--- src/rtl/video_timing_pkg.sv ---
// Shared definitions for the video timing generator: axis state encoding and
// standard CEA-861 timing sets for 1080p60 and 720p60.
package video_timing_pkg;

    typedef enum logic [1:0] {
        ST_SYNC   = 2'd0,
        ST_BACK   = 2'd1,
        ST_ACTIVE = 2'd2,
        ST_FRONT  = 2'd3
    } vtg_state_e;

    localparam int VTG_1080P60_H_ACTIVE = 1920;
    localparam int VTG_1080P60_H_FRONT  = 88;
    localparam int VTG_1080P60_H_SYNC   = 44;
    localparam int VTG_1080P60_H_BACK   = 148;
    localparam int VTG_1080P60_V_ACTIVE = 1080;
    localparam int VTG_1080P60_V_FRONT  = 4;
    localparam int VTG_1080P60_V_SYNC   = 5;
    localparam int VTG_1080P60_V_BACK   = 36;

    localparam int VTG_720P60_H_ACTIVE  = 1280;
    localparam int VTG_720P60_H_FRONT   = 110;
    localparam int VTG_720P60_H_SYNC    = 40;
    localparam int VTG_720P60_H_BACK    = 220;
    localparam int VTG_720P60_V_ACTIVE  = 720;
    localparam int VTG_720P60_V_FRONT   = 5;
    localparam int VTG_720P60_V_SYNC    = 5;
    localparam int VTG_720P60_V_BACK    = 20;

    function automatic vtg_state_e vtg_next_state(input vtg_state_e cur);
        vtg_state_e nxt;
        case (cur)
            ST_SYNC:   nxt = ST_BACK;
            ST_BACK:   nxt = ST_ACTIVE;
            ST_ACTIVE: nxt = ST_FRONT;
            ST_FRONT:  nxt = ST_SYNC;
            default:   nxt = ST_SYNC;
        endcase
        return nxt;
    endfunction

endpackage

--- src/rtl/vtg_axis_counter.sv ---
// One timing axis: position counter plus SYNC/BACK/ACTIVE/FRONT region FSM.
// wrap is high in the cycle the counter steps from its last position back to 0.
module vtg_axis_counter
    import video_timing_pkg::*;
#(
    parameter int CNT_W      = 12,
    parameter int LEN_SYNC   = 1,
    parameter int LEN_BACK   = 1,
    parameter int LEN_ACTIVE = 1,
    parameter int LEN_FRONT  = 1
) (
    input  logic             clk,
    input  logic             rst_n,
    input  logic             advance,
    output logic [CNT_W-1:0] count,
    output vtg_state_e       state,
    output logic             wrap
);

    localparam int TOTAL = LEN_SYNC + LEN_BACK + LEN_ACTIVE + LEN_FRONT;
    localparam logic [CNT_W-1:0] LAST_SYNC   = CNT_W'(LEN_SYNC - 1);
    localparam logic [CNT_W-1:0] LAST_BACK   = CNT_W'(LEN_SYNC + LEN_BACK - 1);
    localparam logic [CNT_W-1:0] LAST_ACTIVE = CNT_W'(LEN_SYNC + LEN_BACK + LEN_ACTIVE - 1);
    localparam logic [CNT_W-1:0] LAST_COUNT  = CNT_W'(TOTAL - 1);

    logic [CNT_W-1:0] count_d, count_q;
    vtg_state_e       state_d, state_q;
    logic             region_end_s;

    // Next position and region; a region ends on its last count, so a length of 1 is one step.
    always_comb begin
        count_d      = count_q;
        state_d      = state_q;
        region_end_s = 1'b0;
        case (state_q)
            ST_SYNC:   region_end_s = (count_q == LAST_SYNC);
            ST_BACK:   region_end_s = (count_q == LAST_BACK);
            ST_ACTIVE: region_end_s = (count_q == LAST_ACTIVE);
            ST_FRONT:  region_end_s = (count_q == LAST_COUNT);
            default:   region_end_s = 1'b1;
        endcase
        if (advance) begin
            if (count_q == LAST_COUNT) begin
                count_d = '0;
            end else begin
                count_d = count_q + CNT_W'(1);
            end
            if (region_end_s) begin
                state_d = vtg_next_state(state_q);
            end else begin
                state_d = state_q;
            end
        end else begin
            count_d = count_q;
            state_d = state_q;
        end
    end

    // Position and region registers.
    always_ff @(posedge clk or negedge rst_n) begin
        if (!rst_n) begin
            count_q <= '0;
            state_q <= ST_SYNC;
        end else begin
            count_q <= count_d;
            state_q <= state_d;
        end
    end

    assign count = count_q;
    assign state = state_q;
    assign wrap  = advance && (count_q == LAST_COUNT);

endmodule

--- src/rtl/video_timing_gen.sv ---
// Raster timing generator: registered DE/HSYNC/VSYNC, line/frame pulses and coordinates.
// Define VIDEO_TIMING_GEN_COORD_EN to build the pixelX/pixelY registers; otherwise they read 0.
module video_timing_gen
    import video_timing_pkg::*;
#(
    parameter int H_ACTIVE = VTG_1080P60_H_ACTIVE,
    parameter int H_FRONT  = VTG_1080P60_H_FRONT,
    parameter int H_SYNC   = VTG_1080P60_H_SYNC,
    parameter int H_BACK   = VTG_1080P60_H_BACK,
    parameter int V_ACTIVE = VTG_1080P60_V_ACTIVE,
    parameter int V_FRONT  = VTG_1080P60_V_FRONT,
    parameter int V_SYNC   = VTG_1080P60_V_SYNC,
    parameter int V_BACK   = VTG_1080P60_V_BACK,
    parameter bit H_POL    = 1'b1,
    parameter bit V_POL    = 1'b1,
    parameter int CNT_W    = 12
) (
    input  logic             pixelClock,
    input  logic             resetN,
    input  logic             enable,
    output logic             DE,
    output logic             HSYNC,
    output logic             VSYNC,
    output logic             lineStart,
    output logic             frameStart,
    output logic [CNT_W-1:0] pixelX,
    output logic [CNT_W-1:0] pixelY
);

    localparam int HT = H_SYNC + H_BACK + H_ACTIVE + H_FRONT;
    localparam int VT = V_SYNC + V_BACK + V_ACTIVE + V_FRONT;

    if ((HT > (1 << CNT_W)) || (VT > (1 << CNT_W))) begin : g_size_check
        $error("video_timing_gen: HT or VT does not fit in CNT_W bits");
    end

    logic [CNT_W-1:0] h_count_s, v_count_s;
    vtg_state_e       h_state_s, v_state_s;
    logic             h_wrap_s, v_wrap_s;

    vtg_axis_counter #(
        .CNT_W(CNT_W), .LEN_SYNC(H_SYNC), .LEN_BACK(H_BACK),
        .LEN_ACTIVE(H_ACTIVE), .LEN_FRONT(H_FRONT)
    ) u_h_axis (
        .clk(pixelClock), .rst_n(resetN), .advance(enable),
        .count(h_count_s), .state(h_state_s), .wrap(h_wrap_s)
    );

    vtg_axis_counter #(
        .CNT_W(CNT_W), .LEN_SYNC(V_SYNC), .LEN_BACK(V_BACK),
        .LEN_ACTIVE(V_ACTIVE), .LEN_FRONT(V_FRONT)
    ) u_v_axis (
        .clk(pixelClock), .rst_n(resetN), .advance(h_wrap_s),
        .count(v_count_s), .state(v_state_s), .wrap(v_wrap_s)
    );

    logic de_d, de_q, hsync_d, hsync_q, vsync_d, vsync_q;
    logic line_start_d, line_start_q, frame_start_d, frame_start_q;
    logic frame_origin_d, frame_origin_q;

    // Decode the current position into next-cycle outputs; frozen (pulses cleared) while disabled.
    // frame_origin tracks "position is (0,0)": set by the edge on which both axes wrap.
    always_comb begin
        de_d           = de_q;
        hsync_d        = hsync_q;
        vsync_d        = vsync_q;
        line_start_d   = 1'b0;
        frame_start_d  = 1'b0;
        frame_origin_d = frame_origin_q;
        if (enable) begin
            hsync_d        = (h_count_s < CNT_W'(H_SYNC)) ? H_POL : ~H_POL;
            vsync_d        = (v_count_s < CNT_W'(V_SYNC)) ? V_POL : ~V_POL;
            de_d           = (h_state_s == ST_ACTIVE) && (v_state_s == ST_ACTIVE);
            line_start_d   = (h_count_s == '0);
            frame_start_d  = frame_origin_q;
            frame_origin_d = v_wrap_s;
        end else begin
            frame_origin_d = frame_origin_q;
        end
    end

    // Output registers.
    always_ff @(posedge pixelClock or negedge resetN) begin
        if (!resetN) begin
            de_q           <= 1'b0;
            hsync_q        <= ~H_POL;
            vsync_q        <= ~V_POL;
            line_start_q   <= 1'b0;
            frame_start_q  <= 1'b0;
            frame_origin_q <= 1'b1;
        end else begin
            de_q           <= de_d;
            hsync_q        <= hsync_d;
            vsync_q        <= vsync_d;
            line_start_q   <= line_start_d;
            frame_start_q  <= frame_start_d;
            frame_origin_q <= frame_origin_d;
        end
    end

    assign DE         = de_q;
    assign HSYNC      = hsync_q;
    assign VSYNC      = vsync_q;
    assign lineStart  = line_start_q;
    assign frameStart = frame_start_q;

`ifdef VIDEO_TIMING_GEN_COORD_EN
    logic [CNT_W-1:0] pixel_x_d, pixel_x_q, pixel_y_d, pixel_y_q;

    // Coordinates follow the position inside the active window and hold outside it.
    always_comb begin
        pixel_x_d = pixel_x_q;
        pixel_y_d = pixel_y_q;
        if (enable && (h_state_s == ST_ACTIVE) && (v_state_s == ST_ACTIVE)) begin
            pixel_x_d = h_count_s - CNT_W'(H_SYNC + H_BACK);
            pixel_y_d = v_count_s - CNT_W'(V_SYNC + V_BACK);
        end else begin
            pixel_x_d = pixel_x_q;
            pixel_y_d = pixel_y_q;
        end
    end

    // Coordinate registers.
    always_ff @(posedge pixelClock or negedge resetN) begin
        if (!resetN) begin
            pixel_x_q <= '0;
            pixel_y_q <= '0;
        end else begin
            pixel_x_q <= pixel_x_d;
            pixel_y_q <= pixel_y_d;
        end
    end

    assign pixelX = pixel_x_q;
    assign pixelY = pixel_y_q;
`else
    assign pixelX = '0;
    assign pixelY = '0;
`endif

endmodule

--- config.mk ---
export PLATFORM = ihp-sg13g2
export DESIGN_NAME = video_timing_gen
export DESIGN_NICKNAME = d
export VERILOG_FILES = /design/src/rtl/video_timing_pkg.sv /design/src/rtl/vtg_axis_counter.sv /design/src/rtl/video_timing_gen.sv
export SDC_FILE = /design/constraint.sdc
export NUM_CORES = 1
export LEC_CHECK = 0
export ABC_AREA = 0
export ABC_CLOCK_PERIOD_IN_PS = 2910
export BUFFER_PORTS_ARGS = -buffer_cell sg13g2_buf_2
export CAP_MARGIN = 40
export CORE_MARGIN = 35
export CORE_UTILIZATION = 35
export CTS_CLUSTER_DIAMETER = 100
export DETAILED_ROUTE_END_ITERATION = 8
export GPL_ROUTABILITY_DRIVEN = 0
export PLACE_DENSITY = 0.64
export SLEW_MARGIN = 20
export SYNTH_ARGS = -nofsm -noshare
export SYNTH_HDL_FRONTEND = slang
export SYNTH_SLANG_ARGS = --single-unit
export TNS_END_PERCENT = 1
--- constraint.sdc ---
create_clock -name pixelClock -period 2.91 [get_ports pixelClock]
set_input_delay 0.582 -clock pixelClock [delete_from_list [all_inputs] [get_ports pixelClock]]
set_output_delay 0.582 -clock pixelClock [all_outputs]
set_load 0.02 [all_outputs]
Word-level counts from Yosys, hierarchy flattened
Cells that the tools add are included.

Bits in registers: 34. Bits of input ports: 3. Output and inout bits: 29. Word-level logic and storage cells: 46.

Add/sub/neg operators: 2. $lt $le $gt $ge: 2. Equal/unequal tests: 14. Multiplexer cells: 10. Reductions and logical operators: 8.

Operator list (number): $add 12x1->12 const B (2); $eq 12x11->1 const B (2); $eq 12x12->1 const B (2); $eq 12x6->1 const B (2); $mux 12 (2); $pmux 2 s4 (2); $eq 12x3->1 const B (1); $eq 12x8->1 const B (1); $logic_not 12->1 (1); $lt 12x3->1 const B (1); $lt 12x6->1 const B (1); $eq 2x2->1 const B (4); $pmux 1 s4 (2); $eq 2x1->1 const B (2); $logic_not 2->1 (2); $mux 1 (4); $reduce_and 2->1 (2); $logic_and 1x1->1 (3).

Logic depth before layout (Yosys ltp)
Gate-level depths: netlist (run 1).

Depth in word-level cells: 3. Gate-level depth with buffers: 10. Mapped depth without buffers: 5.

By module
From an unflattened synthesis (run 1), not the netlist that was laid out.

Cells, all modules: 201. Area, all modules: 3340.3 sq um.

By module, submodules not included: vtg_axis_counter (u_v_axis) (instances 1, cells an instance 78, area an instance 1368.1 sq um, sequential area each 685.8 sq um); vtg_axis_counter (u_h_axis) (instances 1, cells an instance 68, area an instance 1253.7 sq um, sequential area each 685.8 sq um); video_timing_gen (instances 1, cells an instance 55, area an instance 718.5 sq um, sequential area each 293.9 sq um).

Least setup slack after synthesis (run 1)
OpenSTA, ideal clock, no wires.

Path kind: input-to-reg. Start: in enable. End: reg u_v_axis.count_q[8] (netlist: u_v_axis.count[8]). Library setup time: 123 ps. Data arrival time: 1426 ps. Data required time: 2787 ps. Path slack: 1362 ps. Stages: 9. Buffers on the path: 4. Path through: buf_8 -> and3_1 -> buf_8 -> and2_2 -> buf_8 -> and2_1 -> buf_8 -> nand4_1 -> xnor2_1.

Longest elaborated chain between the ends: 1.

RTL lines: start, declared (RTL line video_timing_gen.sv:20) `input logic enable,`; $logic_and 1x1->1 (RTL line vtg_axis_counter.sv:72) `assign wrap = advance && (count_q == LAST_COUNT);`; end signal, assigned (RTL line vtg_axis_counter.sv:65) `count_q <= count_d;`; end, declared (RTL line vtg_axis_counter.sv:26) `logic [CNT_W-1:0] count_d, count_q;`.

No other way between the ends. A chain may end at the register's enable or synchronous reset.

Worst setup path after layout (run 1)
Start: in enable. End: reg u_v_axis.count_q[3] (netlist: u_v_axis.count[3]).

Same word-level chain as after synthesis.

==> flow_results.org, run 1 <==
** Global route
- Global Route Metal2 Usage :: 0.0687
- Total track usage :: 0.0287
- Entering global routing, the biggest net connects 9 pins.
- The number of global-route vias before repair came to 1,506.
- Metal3 demand-to-capacity share in global routing :: 0.0483
- First-pass GRT wire length :: 9190 µm
- Most Crowded Layer GR :: Metal2
- The number of antenna violations at the first check in global routing is 0.
- Summed over all layers, the global routing overflow is 0.
- For this run, global-route usage on Metal4 was measured as 0.

** STA
- In this run the tightest slew margin relative to its limit is 0.904.
- The number of max-slew violations in the final report is 0.
- Setup_tns :: 0 ns
- Across the routed clock network, the largest skew measured is 0.00532 ns.
- Final hold viol count :: 0
- Of the available clock period, the critical path in the final layout requires 0.563.
- After layout, the minimum clock period comes to 1.64 ns.
- At the pin with the least slew margin, the transition time is 0.240 ns.
- Max-fanout violation count :: 0
- Final setup violation count :: 0
- Setup repair after global routing left no endpoint under its margin.
- Static timing analysis puts the maximum clock frequency at 610 MHz.

** Min path
- Capture endpoint of the worst hold path :: frameStart
- Worst hold path startpoint :: frame_origin_q
- In this run the worst hold path is classified as flip-flop to flip-flop.
- Worst Hold Path Cells :: 1

** Cells and area
- Post-route standard cell area excluding fillers :: 3650 µm²
- Area growth, synth to finish :: 3.93%
- Filler Cell Count :: 609
- Area of the multi-input gates :: 1470 µm²
- Register Area :: 1670 µm²
- Final #Nets :: 235
- Of the cells placed in the final design, the portion with a size suffix greater than 1 is 0.0890.
- Antenna Cells :: 0

** Power
- LEAKAGE :: 0.372 µW
- Post-layout power :: 1070 µW
- PwrDens :: 294 nW/µm²
- The worst-case IR drop observed on VDD is 2.72 mV.

** Setup path
- For the worst setup path, the data arrival time is 1.74 ns.
- The worst register-to-register path has a depth of 7.
- Kind of capture point of the worst setup path :: flip-flop
- The critical path is of the primary input to flip-flop type.
- In this run the critical register-to-register path is captured at u_v_axis.count[3].
- The worst setup path is launched from a primary input.
- In this run the register-to-register setup slack is 1.37 ns.
- In this run the worst path has a maximum fanout of 7.
- STA puts the critical path data required time at 3.02 ns.
- Worst reg2reg path startpoint :: u_h_axis.count[8]

** Route
- Count of unresolved DRC violations after routing :: 0
- The final layout contains routed wiring with a total length of 5770 µm.
- Average via count per standard cell :: 5.93
- Routed length per instance :: 24.5 µm
- In this run, the number of DRC markers left after iteration 0 of detailed routing was 68.
- The first TritonRoute pass finished after 4 iterations.
- The count of nets left with antenna violations once routing finished came out at 0.
- Detailed routing inserted a total of 1,400 vias.

** Yosys
- Area share of the largest cell type after synthesis :: 0.475
- Most common flop cell mapped by yosys :: sg13g2_dfrbpq_1
- The synthesized design contains 34 register bits.
- Count of distinct cell types in the synthesized netlist :: 31
- After technology mapping, the gate count stands at 214.
- Total standard cell area after synthesis :: 3510 µm²
- By area the synthesized netlist is led by sg13g2_dfrbpq_1 (47%), sg13g2_xnor2_1 (6.2%), sg13g2_buf_1 (5.2%).
- For this run, the number of Yosys warnings is 1.
- Post-Synthesis Mean Instance Area :: 16.4 µm²
- Most area-hungry cell type in the Yosys netlist :: sg13g2_dfrbpq_1
- The share of the Yosys chip area taken by registers is 0.475.

** Run status
- Run status :: complete, no violations

** Clock network
- CTS placed an instance of sg13g2_buf_4 at the clock tree root.
- Setup fix buffers added after clock tree synthesis :: 0
- Counting every sink on the clock net gives 34.
- Buffer depth of the longest clock path :: 2
- Number of cells upsized or downsized after cts :: 0
- Clk pin slew, worst setup/hold paths :: 0.04 ns
- TritonCTS built the clock tree.
- Buffers inserted to repair hold after CTS numbered 0.
- TritonCTS created 9 clock buffers.
- The H-tree generated during clock tree synthesis spans 3 levels.
- For the worst-skew pair, the clock arrives at the later sink with an insertion delay of 0.23 ns.

** Placed design
- Buffers placed on the I/O ports in this run total 7.
- Cell Area, Placed :: 3480 µm²
- The wire-length estimate of the detail-placed layout is 4450 µm.

** Die
- Initial core utilization :: 0.372
- The core region is 9430 µm².
- Number of core rows :: 25
- The flow inserted 0 tap cells.
- Overall die height :: 170 µm
- Number of placed I/O pins :: 32
- Measured along the x axis, the die boundary spans 170 µm.
- Area of the die :: 28,900 µm²

** Job
- Max-cap violations in this run came to 0.
-- power breakdown --
part | total, µW | internal, µW | switching (µW)
logic | 124 | 53.0 | 70.6
registers | 715 | 683 | 32.6
clock network | 233 | 119 | 113
total | 1070 | 855 | 216
-- critical path, stage by stage --
cell	delay, ns
sg13g2_buf_2	0.07
sg13g2_and3_1	0.19
sg13g2_and2_2	0.18
sg13g2_and2_1	0.17
sg13g2_buf_1	0.18
sg13g2_buf_1	0.16
sg13g2_nand3_1	0.11
sg13g2_xnor2_1	0.10
-- routing by layer --
metal / wire length (µm) / vias up
Metal1: - / 746
Metal2: 2850 / 642
Metal3: 2830 / 12
Metal4: 100 / 0
Metal5: 0 / -
-- kinds of logic after synthesis --
kind of cell,count (synthesis),synth area share
AO/OA/AOI/OAI,24,0.0662
XOR/XNOR,21,0.0869
buffers and inverters,39,0.103
flip-flops,34,0.475
multiplexers,3,0.0155
other,1,0.00207
AND/OR/NAND/NOR,92,0.251
-- registers in the layout, indices dropped and copies added, names as in the netlist --
name and flops:
HSYNC 1, u_h_axis.count 12, VSYNC 1, DE 1, lineStart 1, u_v_axis.state 2
frame_origin_q 1, u_h_axis.state 2, u_v_axis.count 12, frameStart 1
-- how the worst max path moves through the flow --
stage           start                end  slack (ns)  cells past startpoint
6_report       enable  u_v_axis.count[3]        1.27                      8
5_1_grt        enable  u_v_axis.count[3]        1.17                      8
4_1_cts        enable  u_v_axis.count[3]        1.28                      8
3_5_place_dp   enable  u_v_axis.count[3]        1.04                      8
3_3_place_gp   enable  u_v_axis.count[3]        1.06                      8
2_1_floorplan  enable  u_v_axis.count[8]        1.36                      9
-- cell type report --
class / instances / area share
tie: 24 / 0.0478
sequential: 34 / 0.457
clock buffer: 9 / 0.0358
timing repair buffer: 18 / 0.0393
multi-input combinational: 140 / 0.404
inverter: 5 / 0.00747
clock inverter: 6 / 0.00896
-- layout by cell type, fill, tap and decap left out, drive strengths merged, types with 3 or more instances in the layout --
| cell type | netlist | final |
|---|---|---|
| mux2 | 3 | 3 |
| nor2 | 14 | 14 |
| nor4 | 6 | 6 |
| xnor2 | 15 | 15 |
| tielo | 1 | 24 |
| dfrbpq | 34 | 34 |
| o21ai | 12 | 12 |
| nand2b | 4 | 4 |
| buf | 34 | 27 |
| xor2 | 6 | 6 |
| a21o | 3 | 3 |
| nor2b | 7 | 7 |
| and4 | 6 | 6 |
| nand3 | 11 | 11 |
| nor3 | 8 | 8 |
| inv | 5 | 11 |
| and2 | 8 | 8 |
| nand2 | 15 | 15 |
| a21oi | 7 | 7 |
| nand4 | 6 | 6 |
| and3 | 3 | 3 |
-- per-stage QoR --
step                worst slack [ns]  std cells  hold slack (ns)   util
floorplan                       1.36        237            0.227      -
global route                    1.17        236            0.265  0.386
CTS                             1.28        236            0.256  0.386
detailed placement              1.04        221            0.244  0.369
finish                          1.27        236            0.252  0.386
global placement                1.06        221            0.239  0.369
-- cells in the mapped netlist, drive strengths merged, types with 2 or more instances --
cell / instances
nor2b: 7
a21oi: 7
o21ai: 12
a21o: 3
nand4: 6
buf: 34
nor3: 8
a22oi: 2
nand3: 11
xor2: 6
and2: 8
and3: 3
or2: 2
nand2b: 4
inv: 5
dfrbpq: 34
xnor2: 15
nor4: 6
and4: 6
nand2: 15
nor2: 14
mux2: 3
Power figures use the tool's default switching activity.
==> inputs of run 2 (changes only) <==
--- a/config.mk
+++ b/config.mk
@@ -5,8 +5,8 @@
 export SDC_FILE = /design/constraint.sdc
 export NUM_CORES = 1
 export LEC_CHECK = 0
-export ABC_AREA = 0
-export ABC_CLOCK_PERIOD_IN_PS = 2910
+export ABC_AREA = 1
+export ABC_CLOCK_PERIOD_IN_PS = 1600
 export BUFFER_PORTS_ARGS = -buffer_cell sg13g2_buf_2
 export CAP_MARGIN = 40
 export CORE_MARGIN = 35
@@ -14,7 +14,7 @@
 export CTS_CLUSTER_DIAMETER = 100
 export DETAILED_ROUTE_END_ITERATION = 8
 export GPL_ROUTABILITY_DRIVEN = 0
-export PLACE_DENSITY = 0.64
+export PLACE_DENSITY = 0.63
 export SLEW_MARGIN = 20
 export SYNTH_ARGS = -nofsm -noshare
 export SYNTH_HDL_FRONTEND = slang
==> constraint.sdc (replaced) <==
create_clock -name pixelClock -period 1.6 [get_ports pixelClock]
set_input_delay 0.32 -clock pixelClock [delete_from_list [all_inputs] [get_ports pixelClock]]
set_output_delay 0.32 -clock pixelClock [all_outputs]
set_load 0.02 [all_outputs]
==> flow_results.org, run 2 <==
** Clock network
- Cts hold-fix bufs :: 0 (unchanged)
- The number of levels the H-tree was split into was 3 (unchanged).
- The buffer depth of the longest clock path came to 2 (unchanged).
- Clock tree synthesis selected as its root buffer the cell sg13g2_buf_4.
- The number of buffers inserted during clock tree synthesis is 9 (unchanged).
- Sinks on Clock Net :: 34 (unchanged)
- Latest clock arrival within the worst-skew pair :: 0.23 ns (about the same)
- Setup fix buffers added after clock tree synthesis :: 0 (unchanged)
- TritonCTS built the clock tree.
- The total of cells resized after clock tree synthesis is 0 (unchanged).
- Clk pin slew, worst setup/hold paths :: 0.04 ns (about the same)

** Placed design
- The cell area reported after detailed placement is 3810 µm² (+9.3%).
- The detailed placement HPWL is 5310 µm (+19%).
- Port Buffers :: 7 (unchanged)

** Die
- Core outline area :: 10,100 µm² (+7.5%)
- The count of pins on the block boundary is 32 (unchanged).
- Die W :: 173 µm (+1.9%)
- Number of core rows :: 26 (+4.0%)
- Area of the die :: 30,100 µm² (+3.9%)
- Count of inserted tapcells :: 0 (unchanged)
- The effective utilization at floorplan is 0.369 (-0.00268).
- The vertical die dimension came to 173 µm (+1.9%).

** Cells and area
- The multi-input combinational cell area came to 1600 µm² (+8.9%).
- Final #Nets :: 303 (+29%)
- The number of antenna cells inserted was 0 (unchanged).
- Register Area :: 1670 µm² (unchanged)
- The count of filler cells inserted in the layout was 656 (+7.7%).
- Fraction of final layout cells sized beyond drive strength 1 :: 0.0691 (-0.0199)
- Compared with the post-synthesis result, the final layout area differs by 6.06%.
- Post-route standard cell area excluding fillers :: 3970 µm² (+8.9%)
- Most common cell after layout, fill and taps aside :: sg13g2_inv_1
- Leading cell types in the layout, fill and taps excluded :: sg13g2_inv_1 (42), sg13g2_nand2_1 (38), sg13g2_dfrbpq_1 (34)

** Yosys
- Count of distinct cell types in the synthesized netlist :: 27 (-13%)
- Cell with the most instances after synthesis :: sg13g2_nand2_1
- The cell count after synthesis is 276 (+29%).
- Area share of the largest cell type after synthesis :: 0.445 (-0.0299)
- The post-synth design cell area came to 3740 µm² (+6.7%).
- Yosys warns :: 1 (unchanged)
- After synthesis, the cell types taking the most area are sg13g2_dfrbpq_1 (44%), sg13g2_nand2_1 (7.4%), sg13g2_nor2_1 (5.8%).
- The synthesized design spends more area on one cell type than any other, namely sg13g2_dfrbpq_1.
- Sequential share of the synthesized area :: 0.445 (-0.0299)
- For this run, the leading register cell type out of synthesis is sg13g2_dfrbpq_1.
- Post-Synthesis Mean Instance Area :: 13.6 µm² (-17%)
- Total of flip-flops plus latches after synthesis :: 34 (unchanged)
- Commonest cells in the synthesized netlist :: sg13g2_nand2_1 (38), sg13g2_inv_1 (36), sg13g2_dfrbpq_1 (34)

** STA
- Max-fanout violation count :: 0 (unchanged)
- The post-route setup TNS came to 0 ns (unchanged).
- The number of max-slew violations in the final report is 0 (unchanged).
- Final hold viol count :: 0 (unchanged)
- RSZ-0062 raised after global routing :: false
- Derived from the worst setup path, the maximum achievable clock frequency is 729 MHz.
- Post-route fraction of the period consumed by the critical path :: 0.857
- The total of endpoints with negative setup slack in the final report came to 0 (unchanged).
- Crit path time final :: 1.37 ns
- The worst slew margin relative to its limit was 0.899 (-0.00504).
- Tightest Pin Transition :: 0.253 ns (+0.0126 ns)
- Layout Skew :: 0.00702 ns (+0.00170 ns)

** Route
- The vias per cell was 5.57 (-6.2%).
- Antenna Nets Post-Route :: 0 (unchanged)
- Number of vias after detailed routing :: 1,692 (+21%)
- The average wire per standard cell is 21.9 µm (-10%).
- Routed wire length :: 6670 µm (+15%)
- Pre-Repair DR Iteration Count :: 4 (unchanged)
- The total DRC errors in the routed layout was 0 (unchanged).
- Iter 0 DRT Violations :: 72 (+5.9%)

** Global route
- Largest net degree at the start of global routing :: 9 (unchanged)
- Gr ovfl total :: 0 (unchanged)
- Number of antenna violations at the first check in global routing :: 0 (unchanged)
- First-pass GRT wire length :: 11,100 µm (+21%)
- Vias in the first global route :: 1,852 (+23%)
- Total track usage :: 0.0314 (+0.00261)

** Setup path
- The delay contributed by the slowest stage of the critical path came to 0.23 ns (+0.04 ns).
- Startpoint types :: flip-flop
- CP max FO :: 6 (-1)
- Gate family responsible for the most delay along the worst path :: simple AND/OR/NAND/NOR gates
- Crit-path slowest cell :: sg13g2_dfrbpq_1
- Cell repeated most along the worst path :: sg13g2_nand2_1
- Setup CP Type :: flip-flop to flip-flop
- STA classifies the critical path endpoint as a flip-flop.
- The critical path buffer and inverter count came to 2 (-1).
- The arrival time at the worst endpoint came to 1.47 ns (-0.27 ns).
- The data required time at the worst endpoint is 1.70 ns (-1.32 ns).
- Traced cell by cell, the critical path runs through inv_1 > nand2_1 > nor3_1 > and2_1 > nand2_1 > nor3_1 > nand2_1 > inv_1 > a22oi_1.

** Power
- The reported leakage power was 0.397 µW (+6.8%).
- VDD IR-drop max :: 4.91 mV (+80%)
- PwrDens :: 555 nW/µm² (+89%)

** Min path
- The worst hold path belongs to the class flip-flop to flip-flop.

** Run status
- Run status :: complete, no violations

** Job
- Max-cap violations :: 0 (unchanged)
-- run 2: changes by cell type in the layout (fill, tap and decap cells not counted), moves of 4 or more --
cell,previous run,this run
sg13g2_and4_1,6,0
sg13g2_a21oi_1,7,11
sg13g2_xnor2_1,15,8
sg13g2_nand4_1,6,10
sg13g2_inv_1,11,42
sg13g2_nand2_1,13,38
sg13g2_and2_1,7,3
sg13g2_nor2_1,13,30
sg13g2_nand3_1,11,21
sg13g2_nor3_1,8,15
-- run 2: cells by family after synthesis --
group,after synthesis,share of synthesized area
and+or+nand+nor,138,0.320
buffers and inverters,66,0.125
DFF,34,0.445
AOI/OAI and AO/OA,26,0.0649
xor gates and xnor gates,11,0.0427
other,1,0.00194
-- run 2: path summary, 6_finish.rpt --
check | startpoint | endpoint | slack, ns | depth (start not counted)
worst max-delay path | u_h_axis.count[5] | u_v_axis.state[1] | 0.23 | 9
worst min-delay path | frame_origin_q | frameStart | 0.26 | 1
worst max register to register | u_h_axis.count[5] | u_v_axis.state[1] | 0.23 | 9
worst min register to register | frame_origin_q | frameStart | 0.26 | 1
max in group asynchronous | resetN | u_h_axis.count[11] | 0.97 | 2
min in group asynchronous | resetN | u_v_axis.count[4] | 0.33 | 1
-- run 2: routing by layer --
| layer | GRT usage | vias to the layer above | wire (µm) |
|---|---|---|---|
| Metal1 | - | 933 | - |
| Metal2 | 0.0692 | 738 | 3190 |
| Metal3 | 0.0572 | 19 | 3400 |
| Metal4 | 0 | 2 | 63 |
| Metal5 | 0 | - | 11 |
-- run 2: stage by stage --
stage               hold slack, ns  worst slack [ns]   util  cells  total power, µW
CTS                          0.264             0.221  0.391    304             2210
detailed placement           0.253             0.135  0.375    289             1790
finish                       0.260             0.228  0.391    304             2210
global route                 0.279            0.0226  0.391    304             2330
floorplan                    0.230             0.344      -    299             1700
global placement             0.252             0.135  0.375    289             1790
-- run 2: power breakdown --
group          internal [µW]  switching [µW]
combinational            141             234
clock                    217             213
sequential              1300            99.4
-- run 2: cell type report --
cell class | count | share of cell area
repair buffers | 19 | 0.0379
flip-flops and latches | 34 | 0.420
clock buffers | 9 | 0.0329
inverters | 37 | 0.0539
tie cells | 24 | 0.0439
multi-input cells | 175 | 0.404
clock inverters | 6 | 0.00823
